--- src/rtl/pipe_ctrl_pkg.sv ---
// Shared widths, stage-word packing helpers and the bubble constant for the
// ID->EX->MEM->WB control pipeline.
package pipe_ctrl_pkg;

  localparam int RW_D     = 5;
  localparam int ALUC_W_D = 4;

  // Stage words are packed MSB first:
  //   EX : valid, wreg, m2reg, wmem, sst, sext, shift, aluc, selA, selB, wn, stfwd
  //   MEM: valid, wreg, m2reg, wmem, wn, stfwd
  //   WB : valid, wreg, m2reg, wn
  function automatic int ex_word_w(input int rw, input int aluc_w);
    return 12 + aluc_w + rw;
  endfunction

  function automatic int mem_word_w(input int rw);
    return 5 + rw;
  endfunction

  function automatic int wb_word_w(input int rw);
    return 3 + rw;
  endfunction

  localparam int BUBBLE_MAX_W = 64;
  localparam logic [BUBBLE_MAX_W-1:0] BUBBLE = '0;

endpackage

--- src/rtl/pipe_ctrl_regs_if.sv ---
// ID-stage control inputs and EX/MEM/WB stage outputs of the control pipeline.
// master = decoder/hazard side, slave = pipe_ctrl_regs.
interface pipe_ctrl_regs_if #(
  parameter int RW     = pipe_ctrl_pkg::RW_D,
  parameter int ALUC_W = pipe_ctrl_pkg::ALUC_W_D,
  parameter int CNT_W  = 32
);
  logic              IDwir, flush;
  logic              IDwreg, IDm2reg, IDwmem, IDsst, IDsext, IDshift;
  logic [ALUC_W-1:0] IDaluc;
  logic [1:0]        IDselectAlua, IDselectAlub;
  logic [RW-1:0]     IDwn;
  logic              is_store_hazards;

  logic              EXvalid, EXwreg, EXm2reg, EXwmem, EXsst, EXsext, EXshift;
  logic [ALUC_W-1:0] EXaluc;
  logic [1:0]        EXselectAlua, EXselectAlub;
  logic [RW-1:0]     EXwn;
  logic              EXstfwd;

  logic              MEMvalid, MEMwreg, MEMm2reg, MEMwmem;
  logic [RW-1:0]     MEMwn;
  logic              MEMstfwd;

  logic              WBvalid, WBwreg, WBm2reg;
  logic [RW-1:0]     WBwn;

  logic [CNT_W-1:0]  stall_cnt, flush_cnt, retire_cnt;

  modport master (
    output IDwir, flush, IDwreg, IDm2reg, IDwmem, IDsst, IDsext, IDshift, IDaluc,
           IDselectAlua, IDselectAlub, IDwn, is_store_hazards,
    input  EXvalid, EXwreg, EXm2reg, EXwmem, EXsst, EXsext, EXshift, EXaluc,
           EXselectAlua, EXselectAlub, EXwn, EXstfwd,
           MEMvalid, MEMwreg, MEMm2reg, MEMwmem, MEMwn, MEMstfwd,
           WBvalid, WBwreg, WBm2reg, WBwn, stall_cnt, flush_cnt, retire_cnt
  );

  modport slave (
    input  IDwir, flush, IDwreg, IDm2reg, IDwmem, IDsst, IDsext, IDshift, IDaluc,
           IDselectAlua, IDselectAlub, IDwn, is_store_hazards,
    output EXvalid, EXwreg, EXm2reg, EXwmem, EXsst, EXsext, EXshift, EXaluc,
           EXselectAlua, EXselectAlub, EXwn, EXstfwd,
           MEMvalid, MEMwreg, MEMm2reg, MEMwmem, MEMwn, MEMstfwd,
           WBvalid, WBwreg, WBm2reg, WBwn, stall_cnt, flush_cnt, retire_cnt
  );
endinterface

--- src/rtl/pipe_ctrl_stage.sv ---
// One pipeline register of W bits: async-low reset to zero, bubble loads the
// all-zero word, otherwise captures d.
module pipe_ctrl_stage
  import pipe_ctrl_pkg::*;
#(
  parameter int W = 1
) (
  input  logic         clk,
  input  logic         rst_n,
  input  logic         i_bubble,
  input  logic [W-1:0] i_d,
  output logic [W-1:0] o_q
);

  logic [W-1:0] r_q;

  // NOTE: non-blocking assignment so every stage samples its neighbour's old value on the same edge.
  always_ff @(posedge clk or negedge rst_n) begin
    if (!rst_n)        r_q <= '0;
    else if (i_bubble) r_q <= BUBBLE[W-1:0];
    else               r_q <= i_d;
  end

  assign o_q = r_q;

endmodule

--- src/rtl/pipe_ctrl_regs.sv ---
// ID->EX->MEM->WB control pipeline with stall/flush bubble insertion and r0 gating.
// Optional saturating performance counters are built when PIPE_PERF_EN is defined.
module pipe_ctrl_regs
  import pipe_ctrl_pkg::*;
#(
  parameter int RW     = RW_D,
  parameter int ALUC_W = ALUC_W_D,
  parameter int CNT_W  = 32
) (
  input  logic              clock,
  input  logic              resetn,
  pipe_ctrl_regs_if.slave   bus
);

  localparam int EXW  = ex_word_w(RW, ALUC_W);
  localparam int MEMW = mem_word_w(RW);
  localparam int WBW  = wb_word_w(RW);

  logic            w_ex_bubble;
  logic            w_id_wreg;
  logic [EXW-1:0]  w_ex_d,  w_ex_q;
  logic [MEMW-1:0] w_mem_d, w_mem_q;
  logic [WBW-1:0]  w_wb_d,  w_wb_q;

  assign w_ex_bubble = ~bus.IDwir | bus.flush;
  // Writes to r0 are dropped here so forwarding and WB never see them.
  assign w_id_wreg   = bus.IDwreg & (bus.IDwn != '0);

  assign w_ex_d = {1'b1, w_id_wreg, bus.IDm2reg, bus.IDwmem, bus.IDsst, bus.IDsext,
                   bus.IDshift, bus.IDaluc, bus.IDselectAlua, bus.IDselectAlub,
                   bus.IDwn, bus.is_store_hazards};

  pipe_ctrl_stage #(.W(EXW)) u_id_ex (
    .clk(clock), .rst_n(resetn), .i_bubble(w_ex_bubble), .i_d(w_ex_d), .o_q(w_ex_q)
  );

  assign {bus.EXvalid, bus.EXwreg, bus.EXm2reg, bus.EXwmem, bus.EXsst, bus.EXsext,
          bus.EXshift, bus.EXaluc, bus.EXselectAlua, bus.EXselectAlub,
          bus.EXwn, bus.EXstfwd} = w_ex_q;

  assign w_mem_d = {bus.EXvalid, bus.EXwreg, bus.EXm2reg, bus.EXwmem, bus.EXwn, bus.EXstfwd};

  pipe_ctrl_stage #(.W(MEMW)) u_ex_mem (
    .clk(clock), .rst_n(resetn), .i_bubble(1'b0), .i_d(w_mem_d), .o_q(w_mem_q)
  );

  assign {bus.MEMvalid, bus.MEMwreg, bus.MEMm2reg, bus.MEMwmem, bus.MEMwn, bus.MEMstfwd} = w_mem_q;

  assign w_wb_d = {bus.MEMvalid, bus.MEMwreg, bus.MEMm2reg, bus.MEMwn};

  pipe_ctrl_stage #(.W(WBW)) u_mem_wb (
    .clk(clock), .rst_n(resetn), .i_bubble(1'b0), .i_d(w_wb_d), .o_q(w_wb_q)
  );

  assign {bus.WBvalid, bus.WBwreg, bus.WBm2reg, bus.WBwn} = w_wb_q;

`ifdef PIPE_PERF_EN
  logic [CNT_W-1:0] r_stall_cnt, r_flush_cnt, r_retire_cnt;

  // A stall coinciding with a flush is attributed to the flush only.
  always_ff @(posedge clock or negedge resetn) begin
    if (!resetn) begin
      r_stall_cnt  <= '0;
      r_flush_cnt  <= '0;
      r_retire_cnt <= '0;
    end else begin
      if (!bus.IDwir && !bus.flush && !(&r_stall_cnt)) r_stall_cnt  <= r_stall_cnt + CNT_W'(1);
      if (bus.flush && !(&r_flush_cnt))                 r_flush_cnt  <= r_flush_cnt + CNT_W'(1);
      if (bus.WBvalid && !(&r_retire_cnt))              r_retire_cnt <= r_retire_cnt + CNT_W'(1);
    end
  end

  assign bus.stall_cnt  = r_stall_cnt;
  assign bus.flush_cnt  = r_flush_cnt;
  assign bus.retire_cnt = r_retire_cnt;
`else
  assign bus.stall_cnt  = {CNT_W{1'b0}};
  assign bus.flush_cnt  = {CNT_W{1'b0}};
  assign bus.retire_cnt = {CNT_W{1'b0}};
`endif

endmodule

--- src/flat_wrapper.sv ---
// flat-port wrapper written by rule: the top's interface ports become plain ports
module pipe_ctrl_regs_flat import pipe_ctrl_pkg::*;
#(
  parameter int RW     = RW_D,
  parameter int ALUC_W = ALUC_W_D,
  parameter int CNT_W  = 32
)
  (clock, resetn, bus_IDwir, bus_flush, bus_IDwreg, bus_IDm2reg, bus_IDwmem, bus_IDsst, bus_IDsext, bus_IDshift, bus_IDaluc, bus_IDselectAlua, bus_IDselectAlub, bus_IDwn, bus_is_store_hazards, bus_EXvalid, bus_EXwreg, bus_EXm2reg, bus_EXwmem, bus_EXsst, bus_EXsext, bus_EXshift, bus_EXaluc, bus_EXselectAlua, bus_EXselectAlub, bus_EXwn, bus_EXstfwd, bus_MEMvalid, bus_MEMwreg, bus_MEMm2reg, bus_MEMwmem, bus_MEMwn, bus_MEMstfwd, bus_WBvalid, bus_WBwreg, bus_WBm2reg, bus_WBwn, bus_stall_cnt, bus_flush_cnt, bus_retire_cnt);
  pipe_ctrl_regs_if #(.RW(RW), .ALUC_W(ALUC_W), .CNT_W(CNT_W)) bus_i ();
  input  logic clock;
  input  logic resetn;
  input wire logic [$bits(bus_i.IDwir)-1:0] bus_IDwir;
  input wire logic [$bits(bus_i.flush)-1:0] bus_flush;
  input wire logic [$bits(bus_i.IDwreg)-1:0] bus_IDwreg;
  input wire logic [$bits(bus_i.IDm2reg)-1:0] bus_IDm2reg;
  input wire logic [$bits(bus_i.IDwmem)-1:0] bus_IDwmem;
  input wire logic [$bits(bus_i.IDsst)-1:0] bus_IDsst;
  input wire logic [$bits(bus_i.IDsext)-1:0] bus_IDsext;
  input wire logic [$bits(bus_i.IDshift)-1:0] bus_IDshift;
  input wire logic [$bits(bus_i.IDaluc)-1:0] bus_IDaluc;
  input wire logic [$bits(bus_i.IDselectAlua)-1:0] bus_IDselectAlua;
  input wire logic [$bits(bus_i.IDselectAlub)-1:0] bus_IDselectAlub;
  input wire logic [$bits(bus_i.IDwn)-1:0] bus_IDwn;
  input wire logic [$bits(bus_i.is_store_hazards)-1:0] bus_is_store_hazards;
  output wire logic [$bits(bus_i.EXvalid)-1:0] bus_EXvalid;
  output wire logic [$bits(bus_i.EXwreg)-1:0] bus_EXwreg;
  output wire logic [$bits(bus_i.EXm2reg)-1:0] bus_EXm2reg;
  output wire logic [$bits(bus_i.EXwmem)-1:0] bus_EXwmem;
  output wire logic [$bits(bus_i.EXsst)-1:0] bus_EXsst;
  output wire logic [$bits(bus_i.EXsext)-1:0] bus_EXsext;
  output wire logic [$bits(bus_i.EXshift)-1:0] bus_EXshift;
  output wire logic [$bits(bus_i.EXaluc)-1:0] bus_EXaluc;
  output wire logic [$bits(bus_i.EXselectAlua)-1:0] bus_EXselectAlua;
  output wire logic [$bits(bus_i.EXselectAlub)-1:0] bus_EXselectAlub;
  output wire logic [$bits(bus_i.EXwn)-1:0] bus_EXwn;
  output wire logic [$bits(bus_i.EXstfwd)-1:0] bus_EXstfwd;
  output wire logic [$bits(bus_i.MEMvalid)-1:0] bus_MEMvalid;
  output wire logic [$bits(bus_i.MEMwreg)-1:0] bus_MEMwreg;
  output wire logic [$bits(bus_i.MEMm2reg)-1:0] bus_MEMm2reg;
  output wire logic [$bits(bus_i.MEMwmem)-1:0] bus_MEMwmem;
  output wire logic [$bits(bus_i.MEMwn)-1:0] bus_MEMwn;
  output wire logic [$bits(bus_i.MEMstfwd)-1:0] bus_MEMstfwd;
  output wire logic [$bits(bus_i.WBvalid)-1:0] bus_WBvalid;
  output wire logic [$bits(bus_i.WBwreg)-1:0] bus_WBwreg;
  output wire logic [$bits(bus_i.WBm2reg)-1:0] bus_WBm2reg;
  output wire logic [$bits(bus_i.WBwn)-1:0] bus_WBwn;
  output wire logic [$bits(bus_i.stall_cnt)-1:0] bus_stall_cnt;
  output wire logic [$bits(bus_i.flush_cnt)-1:0] bus_flush_cnt;
  output wire logic [$bits(bus_i.retire_cnt)-1:0] bus_retire_cnt;
  assign bus_i.IDwir = bus_IDwir;
  assign bus_i.flush = bus_flush;
  assign bus_i.IDwreg = bus_IDwreg;
  assign bus_i.IDm2reg = bus_IDm2reg;
  assign bus_i.IDwmem = bus_IDwmem;
  assign bus_i.IDsst = bus_IDsst;
  assign bus_i.IDsext = bus_IDsext;
  assign bus_i.IDshift = bus_IDshift;
  assign bus_i.IDaluc = bus_IDaluc;
  assign bus_i.IDselectAlua = bus_IDselectAlua;
  assign bus_i.IDselectAlub = bus_IDselectAlub;
  assign bus_i.IDwn = bus_IDwn;
  assign bus_i.is_store_hazards = bus_is_store_hazards;
  assign bus_EXvalid = bus_i.EXvalid;
  assign bus_EXwreg = bus_i.EXwreg;
  assign bus_EXm2reg = bus_i.EXm2reg;
  assign bus_EXwmem = bus_i.EXwmem;
  assign bus_EXsst = bus_i.EXsst;
  assign bus_EXsext = bus_i.EXsext;
  assign bus_EXshift = bus_i.EXshift;
  assign bus_EXaluc = bus_i.EXaluc;
  assign bus_EXselectAlua = bus_i.EXselectAlua;
  assign bus_EXselectAlub = bus_i.EXselectAlub;
  assign bus_EXwn = bus_i.EXwn;
  assign bus_EXstfwd = bus_i.EXstfwd;
  assign bus_MEMvalid = bus_i.MEMvalid;
  assign bus_MEMwreg = bus_i.MEMwreg;
  assign bus_MEMm2reg = bus_i.MEMm2reg;
  assign bus_MEMwmem = bus_i.MEMwmem;
  assign bus_MEMwn = bus_i.MEMwn;
  assign bus_MEMstfwd = bus_i.MEMstfwd;
  assign bus_WBvalid = bus_i.WBvalid;
  assign bus_WBwreg = bus_i.WBwreg;
  assign bus_WBm2reg = bus_i.WBm2reg;
  assign bus_WBwn = bus_i.WBwn;
  assign bus_stall_cnt = bus_i.stall_cnt;
  assign bus_flush_cnt = bus_i.flush_cnt;
  assign bus_retire_cnt = bus_i.retire_cnt;
  pipe_ctrl_regs #(.RW(RW), .ALUC_W(ALUC_W), .CNT_W(CNT_W)) u_core (.clock(clock), .resetn(resetn), .bus(bus_i));
endmodule
--- config.mk ---
export PLATFORM = asap7
export DESIGN_NAME = pipe_ctrl_regs_flat
export DESIGN_NICKNAME = d
export VERILOG_FILES = /design/src/rtl/pipe_ctrl_pkg.sv /design/src/rtl/pipe_ctrl_regs_if.sv /design/src/rtl/pipe_ctrl_stage.sv /design/src/rtl/pipe_ctrl_regs.sv /design/src/flat_wrapper.sv
export SDC_FILE = /design/constraint.sdc
export NUM_CORES = 1
export LEC_CHECK = 0
export BUFFER_PORTS_ARGS = -buffer_cell BUFx2_ASAP7_75t_R
export CAP_MARGIN = 20
export CORE_ASPECT_RATIO = 0.9
export CORE_MARGIN = 1
export CORE_UTILIZATION = 30
export CORNER = TC
export DETAILED_ROUTE_END_ITERATION = 6
export GPL_ROUTABILITY_DRIVEN = 0
export HOLD_SLACK_MARGIN = 5.0
export SLEW_MARGIN = 20
export SYNTH_ARGS = -nofsm -noshare
export SYNTH_HDL_FRONTEND = slang
export SYNTH_HIERARCHICAL = 1
export SYNTH_MINIMUM_KEEP_SIZE = 0
export SYNTH_SLANG_ARGS = --single-unit
--- constraint.sdc ---
# times in ps, capacitances in fF
create_clock -name clock -period 206 [get_ports clock]
set_clock_uncertainty 5 [all_clocks]
set_input_delay 20.6 -clock clock [delete_from_list [all_inputs] [get_ports clock]]
set_output_delay 20.6 -clock clock [all_outputs]
set_load 0.5 [all_outputs]
==> results of run 1 <==
-- timing repair --
action,in CTS,in global routing
endpoints found under the setup margin,0,0
hold endpoints to repair,59,7
resized for setup,0,0
hold buffers,54,7
-- per-stage QoR --
step | utilization | area [µm²] | total power, mW | std cells | worst slack, ps
2_1_floorplan | - | 35.23 | 0.2116 | 360 | 89.67
3_3_place_gp | 0.3594 | 34.20 | 0.2009 | 392 | 62.04
3_5_place_dp | 0.3594 | 34.20 | 0.2013 | 392 | 60.84
4_1_cts | 0.4093 | 38.96 | 0.3516 | 454 | 26.37
5_1_grt | 0.4147 | 39.47 | 0.3676 | 461 | 18.44
6_report | 0.4147 | 39.47 | 0.3520 | 461 | 29.89
-- routing by layer --
layer	vias to the layer above	share of wire	track usage
M2	823	0.24	0.05893
M5	0	0.18	0.04141
M7	-	0	0
M4	106	0.15	0.03070
M3	173	0.43	0.08620
M1	729	-	-
M6	0	0	0
-- power groups by stage --
stage	clock [mW]	combinational [mW]	sequential, mW
global route	0.145	0.0786	0.144
finish	0.136	0.0725	0.144
detailed placement	0	0.0528	0.149
floorplan	0	0.0633	0.148
CTS	0.139	0.0687	0.144
global placement	0	0.0524	0.148
-- worst register-to-register path, stage delays in order (launching register included) --
cell         delay [ps]
DFFASRHQNx1          61
INVx1                17
AND2x2               23
-- cells in the final DEF, fill, tap and decap left out, drive strengths merged --
cell,Yosys,final
OR4,1,1
NAND2,1,1
TIELO,1,98
BUF,98,130
TIEHI,4,40
OA21,1,1
INV,43,44
AND2,39,39
DFFASRHQN,39,39
-- registers in the layout (all words and copies together) (netlist names) --
name / count
u_core/u_ex_mem/o_q: 10
u_core/u_id_ex/o_q: 21
u_core/u_mem_wb/o_q: 8
-- path summary, 6_finish.rpt --
check	from	end	cells past startpoint
worst max-delay path	u_core/u_id_ex/o_q[4]$_DFF_PN0_	bus_EXwn[3]	2
worst min-delay path	resetn	u_core/u_id_ex/o_q[12]$_DFF_PN0_	3
worst max register to register	u_core/u_id_ex/o_q[4]$_DFF_PN0_	u_core/u_ex_mem/o_q[4]$_DFF_PN0_	2
worst min register to register	u_core/u_id_ex/o_q[20]$_DFF_PN0_	u_core/u_ex_mem/o_q[9]$_DFF_PN0_	2
max in group asynchronous	resetn	u_core/u_ex_mem/o_q[6]$_DFF_PN0_	4
min in group clock	bus_IDwmem	u_core/u_id_ex/o_q[17]$_DFF_PN0_	4
-- logic make-up (layout without fill, tap and decap cells) --
| logic type | Yosys count | after routing | synth area share |
|---|---|---|---|
| buf+inv | 141 | 174 | 0.3242 |
| simple gates | 41 | 41 | 0.1621 |
| flops | 39 | 39 | 0.5027 |
| other cells | 5 | 138 | 0.007437 |
| compound gates | 1 | 1 | 0.003471 |
-- layout make-up --
class	count	area [µm²]
fillers	510	55.71
flip-flops and latches	39	14.78
repair buffers	123	8.967
tie cells	138	6.036
multi-input cells	42	4.870
inverters	43	2.012
well taps	68	1.983
clock buffers	7	0.7436
clock inverters	1	0.07290
==> implementation parameters, run 1 <==
Parameter                              Value

Die
  Starting Density ... 0.3090
  FP Rows ... 34
  Horizontal die dimension ... roughly 12 µm
  Total core area ... 95.18 µm²
  Die height ... 11.39 µm
  Die ar. ... 141.7 µm²
  Number of I/O pins ... 159

Clock tree
  Root Driver ... BUFx2
  Deepest clock path buffer count ... 2
  Clock transition at the registers of the reported paths ... 37 ps
  H-tree Lvls ... 2
  Clock sink count ... 39
  Number of buffers inserted by post-CTS setup repair ... 0
  CTS tree ... built
  Total CTS buffers ... 5
  Insertion delay of the later-clocked pin in the worst-skew pair ... 53 ps

Critical path
  Worst Setup End Kind ... output pin
  Max Fanout on Critical Path ... 2
  Slack of the worst reg-to-reg path ... roughly 85 ps
  Number of buffers and inverters on the critical path ... 2
  Data arrival time at the worst-slack endpoint ... 151 ps
  Delay-heaviest family, CP ... flip-flops
  CP Data Required Time ... around 180 ps
  Worst Setup Start Kind ... flop
  Critical path type ... reg2out
  Slowest stage delay, CP ... just over 60 ps
  Max stage delay cell, worst path ... DFFASRHQNx1
  List of cells traversed by the critical path ... INVx1 > BUFx2

Global routing
  Total track usage ... 0.04349
  Pin count of the biggest net entering global routing ... 32
  Total congestion overflow after global routing ... 0
  First-pass GRT wire length ... 786 µm
  Via count of the first global-routing pass ... 1923

Routing
  WL per Instance ... approximately 1.1 µm
  Detailed-routed wire length on M4 ... between 70 and 80 µm
  Overall via count from detail_route ... 1831
  Remaining antenna violation count ... 0
  Residual DRC ... 0
  Mean number of vias per cell ... between 3 and 4
  Routed length on M3 ... 224 µm
  Drt pass-1 iters ... 2
  Overall routed net length ... 519 µm
  Detailed router's first-iteration violation count ... 33
  Routed M2 length ... 124 µm

Cells and area
  Nets ... 416
  Layout-stage area growth over the synthesis result ... 34.21%
  Ratio of cells with drive above 1 in the final layout ... 0.4427
  Antenna cell count ... 0

STA
  Final period demand of the worst path ... between 150 and 200 ps
  Share of the cycle needed by the critical path after routing ... 0.8549
  Setup Total Neg Slack ... 0 ps
  Pin slew with the least headroom to its limit ... 136.2 ps
  RSZ-0062 raised after global routing ... no
  Hold Slack ... around 9.8 ps
  Hold violation total from the final report ... 0
  Slew Viols, Final ... 0
  Max Clock Freq ... 5678 MHz
  Worst slew slack as a fraction of its limit ... 0.5745
  Final setup violation count ... 0

Pwr
  Share of power burned in registers ... 0.408
  Comb power frac ... 0.206
  Pleak ... ~27 nW
  Fraction of power consumed by the clock network ... 0.386
  Total power divided by cell area ... 8919 nW/µm²
  Int Power ... between 0.2 and 0.25 mW
  Power dissipated by switching net loads ... 0.1108 mW
  Worst vdd rail ir drop ... approximately 3900 µV
  Switching fraction of total power ... 0.3146

Logic synthesis
  Count of synthesis-stage warnings from yosys ... 36
  Synth area leader ... DFFASRHQNx1
  Number of cells produced by synthesis ... 227
  Post-synthesis sequential area ratio ... 0.5027
  Combined area of all synthesized cells ... 29.41 µm²
  Portion of synthesized cell area occupied by the leading cell type ... 0.5027
  Count of state elements after synthesis ... 39
  Most common cell in the synthesized netlist ... BUFx2
  Main area contributors after synthesis ... DFFASRHQNx1, BUFx2, AND2x4
  Most used flip-flop cell after synthesis ... DFFASRHQNx1
  Count of cell types in the netlist ... 12
  Avg Inst Size Synth ... 0.1296 µm²
  Post-synth top cells ... BUFx2, INVx1, DFFASRHQNx1, AND2x4, AND2x2
  Post-synthesis async set-or-reset flop share ... 1.000

Place
  Port bufs ... slightly above 60
  HPWL after detailed placement ... between 400 and 500 µm

Status
  Outcome ... completed

Min path
  Path type of the worst min-delay path ... in2async

Job
  Max-Cap Viols ... 0
Note: power is estimated with default switching activity, not from simulation.
==> run 2, diff against run 1 <==
==> constraint.sdc (replaced) <==
# times in ps, capacitances in fF
create_clock -name clock -period 220 [get_ports clock]
set_clock_uncertainty 5 [all_clocks]
set_input_delay 22 -clock clock [delete_from_list [all_inputs] [get_ports clock]]
set_output_delay 22 -clock clock [all_outputs]
set_load 0.5 [all_outputs]
==> implementation parameters, run 2 (same netlist as run 1, synthesis figures left out) <==
Parameter                              Value

Cells and area
  Largest register FFs ... 21
  Nets ... slightly above 400
  Ratio of cells with drive above 1 in the final layout ... 0.4385
  Antenna cell count ... 0
  Filler instances ... 510
  Post-layout utilization of the core ... 0.4124
  Layout-stage area growth over the synthesis result ... 33.47%
  Commonest cells after routing, fill and taps aside ... BUFx2, TIELOx1, INVx1, TIEHIx1, DFFASRHQNx1
  Most common cell after layout, fill and taps aside ... BUFx2

Critical path
  Data arrival time at the worst-slack endpoint ... 151 ps
  Terminus of the critical flop-to-flop path ... u_core/u_ex_mem/o_q[4]$_DFF_PN0_
  Max Fanout on Critical Path ... 2
  Worst Setup End Kind ... output pin
  List of cells traversed by the critical path ... INVx1 > BUFx2
  Delay-heaviest family, CP ... flip-flops
  Slowest stage delay, CP ... roughly 63 ps
  R2R depth ... 2
  Slack of the worst reg-to-reg path ... 99 ps
  Critical path type ... reg2out
  Max stage delay cell, worst path ... DFFASRHQNx1
  Worst Setup Start Kind ... flop
  Worst R2R Start ... u_core/u_id_ex/o_q[4]$_DFF_PN0_
  CP Data Required Time ... just under 200 ps
  Number of buffers and inverters on the critical path ... 2

Die
  Number of I/O pins ... ~160
  Starting Density ... 0.3090
  FP Rows ... 34
  Die ar. ... 141.7 µm²
  Horizontal die dimension ... 12.44 µm
  Die height ... 11.39 µm
  Total core area ... around 95 µm²

Global routing
  Via count of the first global-routing pass ... around 1900
  First-pass GRT wire length ... 772 µm
  Total track usage ... 0.04272
  Pin count of the biggest net entering global routing ... 40
  Total congestion overflow after global routing ... 0

Clock tree
  Number of buffers inserted by post-CTS setup repair ... 0
  Clock sink count ... 39
  Insertion delay of the later-clocked pin in the worst-skew pair ... roughly 54 ps
  Clock transition at the registers of the reported paths ... 38 ps
  Deepest clock path buffer count ... 2
  CTS tree ... built
  H-tree Lvls ... 2
  Root Driver ... BUFx2
  Total CTS buffers ... 5

Min path
  Worst hold start ... bus_IDwn[0]
  Number of cells traversed by the worst hold path ... 4
  Path type of the worst min-delay path ... in2reg
  End of the worst hold path ... u_core/u_id_ex/o_q[1]$_DFF_PN0_

STA
  RSZ-0062 raised after global routing ... no
  Worst slew slack as a fraction of its limit ... 0.4831
  Final setup violation count ... 0
  Pin slew with the least headroom to its limit ... 165.4 ps
  Hold Slack ... approximately 11 ps
  Slack of the critical path ... 42.24 ps
  Max Clock Freq ... 5626 MHz
  Setup Total Neg Slack ... 0 ps
  Hold violation total from the final report ... 0
  Share of the cycle needed by the critical path after routing ... 0.8080
  Final period demand of the worst path ... ~180 ps
  Slew Viols, Final ... 0

Place
  Port bufs ... 62
  HPWL after detailed placement ... 429.1 µm
  Worst setup slack after placement ... 73.44 ps

Job
  Max-Cap Viols ... 0

Routing
  Residual DRC ... 0
  Routed M2 length ... 120 µm
  Overall routed net length ... just over 500 µm
  Detailed router's first-iteration violation count ... 18
  Detailed-routed wire length on M4 ... 76 µm
  WL per Instance ... around 1.1 µm
  Drt pass-1 iters ... 2
  Routed length on M3 ... roughly 230 µm
  Remaining antenna violation count ... 0
  Mean number of vias per cell ... just under 4
  Overall via count from detail_route ... 1806

Pwr
  Worst vdd rail ir drop ... between 3000 and 4000 µV
  Total power divided by cell area ... 8385 nW/µm²
  Pleak ... 26.20 nW

Status
  Outcome ... completed
run 2: worst register-to-register path, stage by stage, from the launching register on:
cell	delay, ps
DFFASRHQNx1	61
INVx1	17
AND2x2	23
run 2: how the worst max path moves through the flow:
| stage | end | start | cells past startpoint | slack [ps] |
|---|---|---|---|---|
| 3_3_place_gp | u_core/u_id_ex/o_q[17]$_DFF_PN0_ | bus_flush | 5 | 75 |
| 3_5_place_dp | u_core/u_id_ex/o_q[17]$_DFF_PN0_ | bus_flush | 5 | 73 |
| 2_1_floorplan | u_core/u_id_ex/o_q[17]$_DFF_PN0_ | bus_flush | 5 | 102 |
| 6_report | bus_EXwn[4] | u_core/u_id_ex/o_q[5]$_DFF_PN0_ | 2 | 42 |
| 4_1_cts | bus_EXwn[2] | u_core/u_id_ex/o_q[3]$_DFF_PN0_ | 2 | 39 |
| 5_1_grt | bus_EXwn[4] | u_core/u_id_ex/o_q[5]$_DFF_PN0_ | 2 | 31 |
run 2: timing repair:
item | in CTS | in global routing
hold buffers | 48 | 10
resized for setup | 0 | 0
endpoints found under the hold margin | 59 | 10
run 2: metal layers:
layer  global-route usage  part of all wire
M2                0.05708              0.23
M3                0.08553              0.44
M4                0.03099              0.15
M5                0.03960              0.17
M6                      0                 0
M7                      0                 0
run 2: where the power goes:
part / total (mW) / internal (mW) / switching (mW) / leakage [nW]
clock network: 0.127 / 0.0592 / 0.0682 / 0.964
logic: 0.0673 / 0.0338 / 0.0335 / 19.5
registers: 0.134 / 0.133 / 0.00185 / 5.77
total: 0.329 / 0.226 / 0.104 / 26.2
run 2: area by class of cell:
class                   count  area, µm²  area share
flip-flops and latches     39      14.78      0.3767
repair buffers            120      8.748      0.2229
tie cells                 138      6.036      0.1538
multi-input cells          42      4.870      0.1241
inverters                  43      2.012     0.05126
well taps                  68      1.983     0.05052
clock buffers               7     0.7436     0.01895
clock inverters             1    0.07290    0.001857
run 2: metrics by stage:
stage / total power, mW / instance area [µm²] / std cells
after floorplan: 0.1981 / 35.23 / 360
after global placement: 0.1881 / 34.20 / 392
after detailed placement: 0.1885 / 34.20 / 392
after CTS: 0.3278 / 38.52 / 448
after global routing: 0.3436 / 39.25 / 458
final: 0.3291 / 39.25 / 458
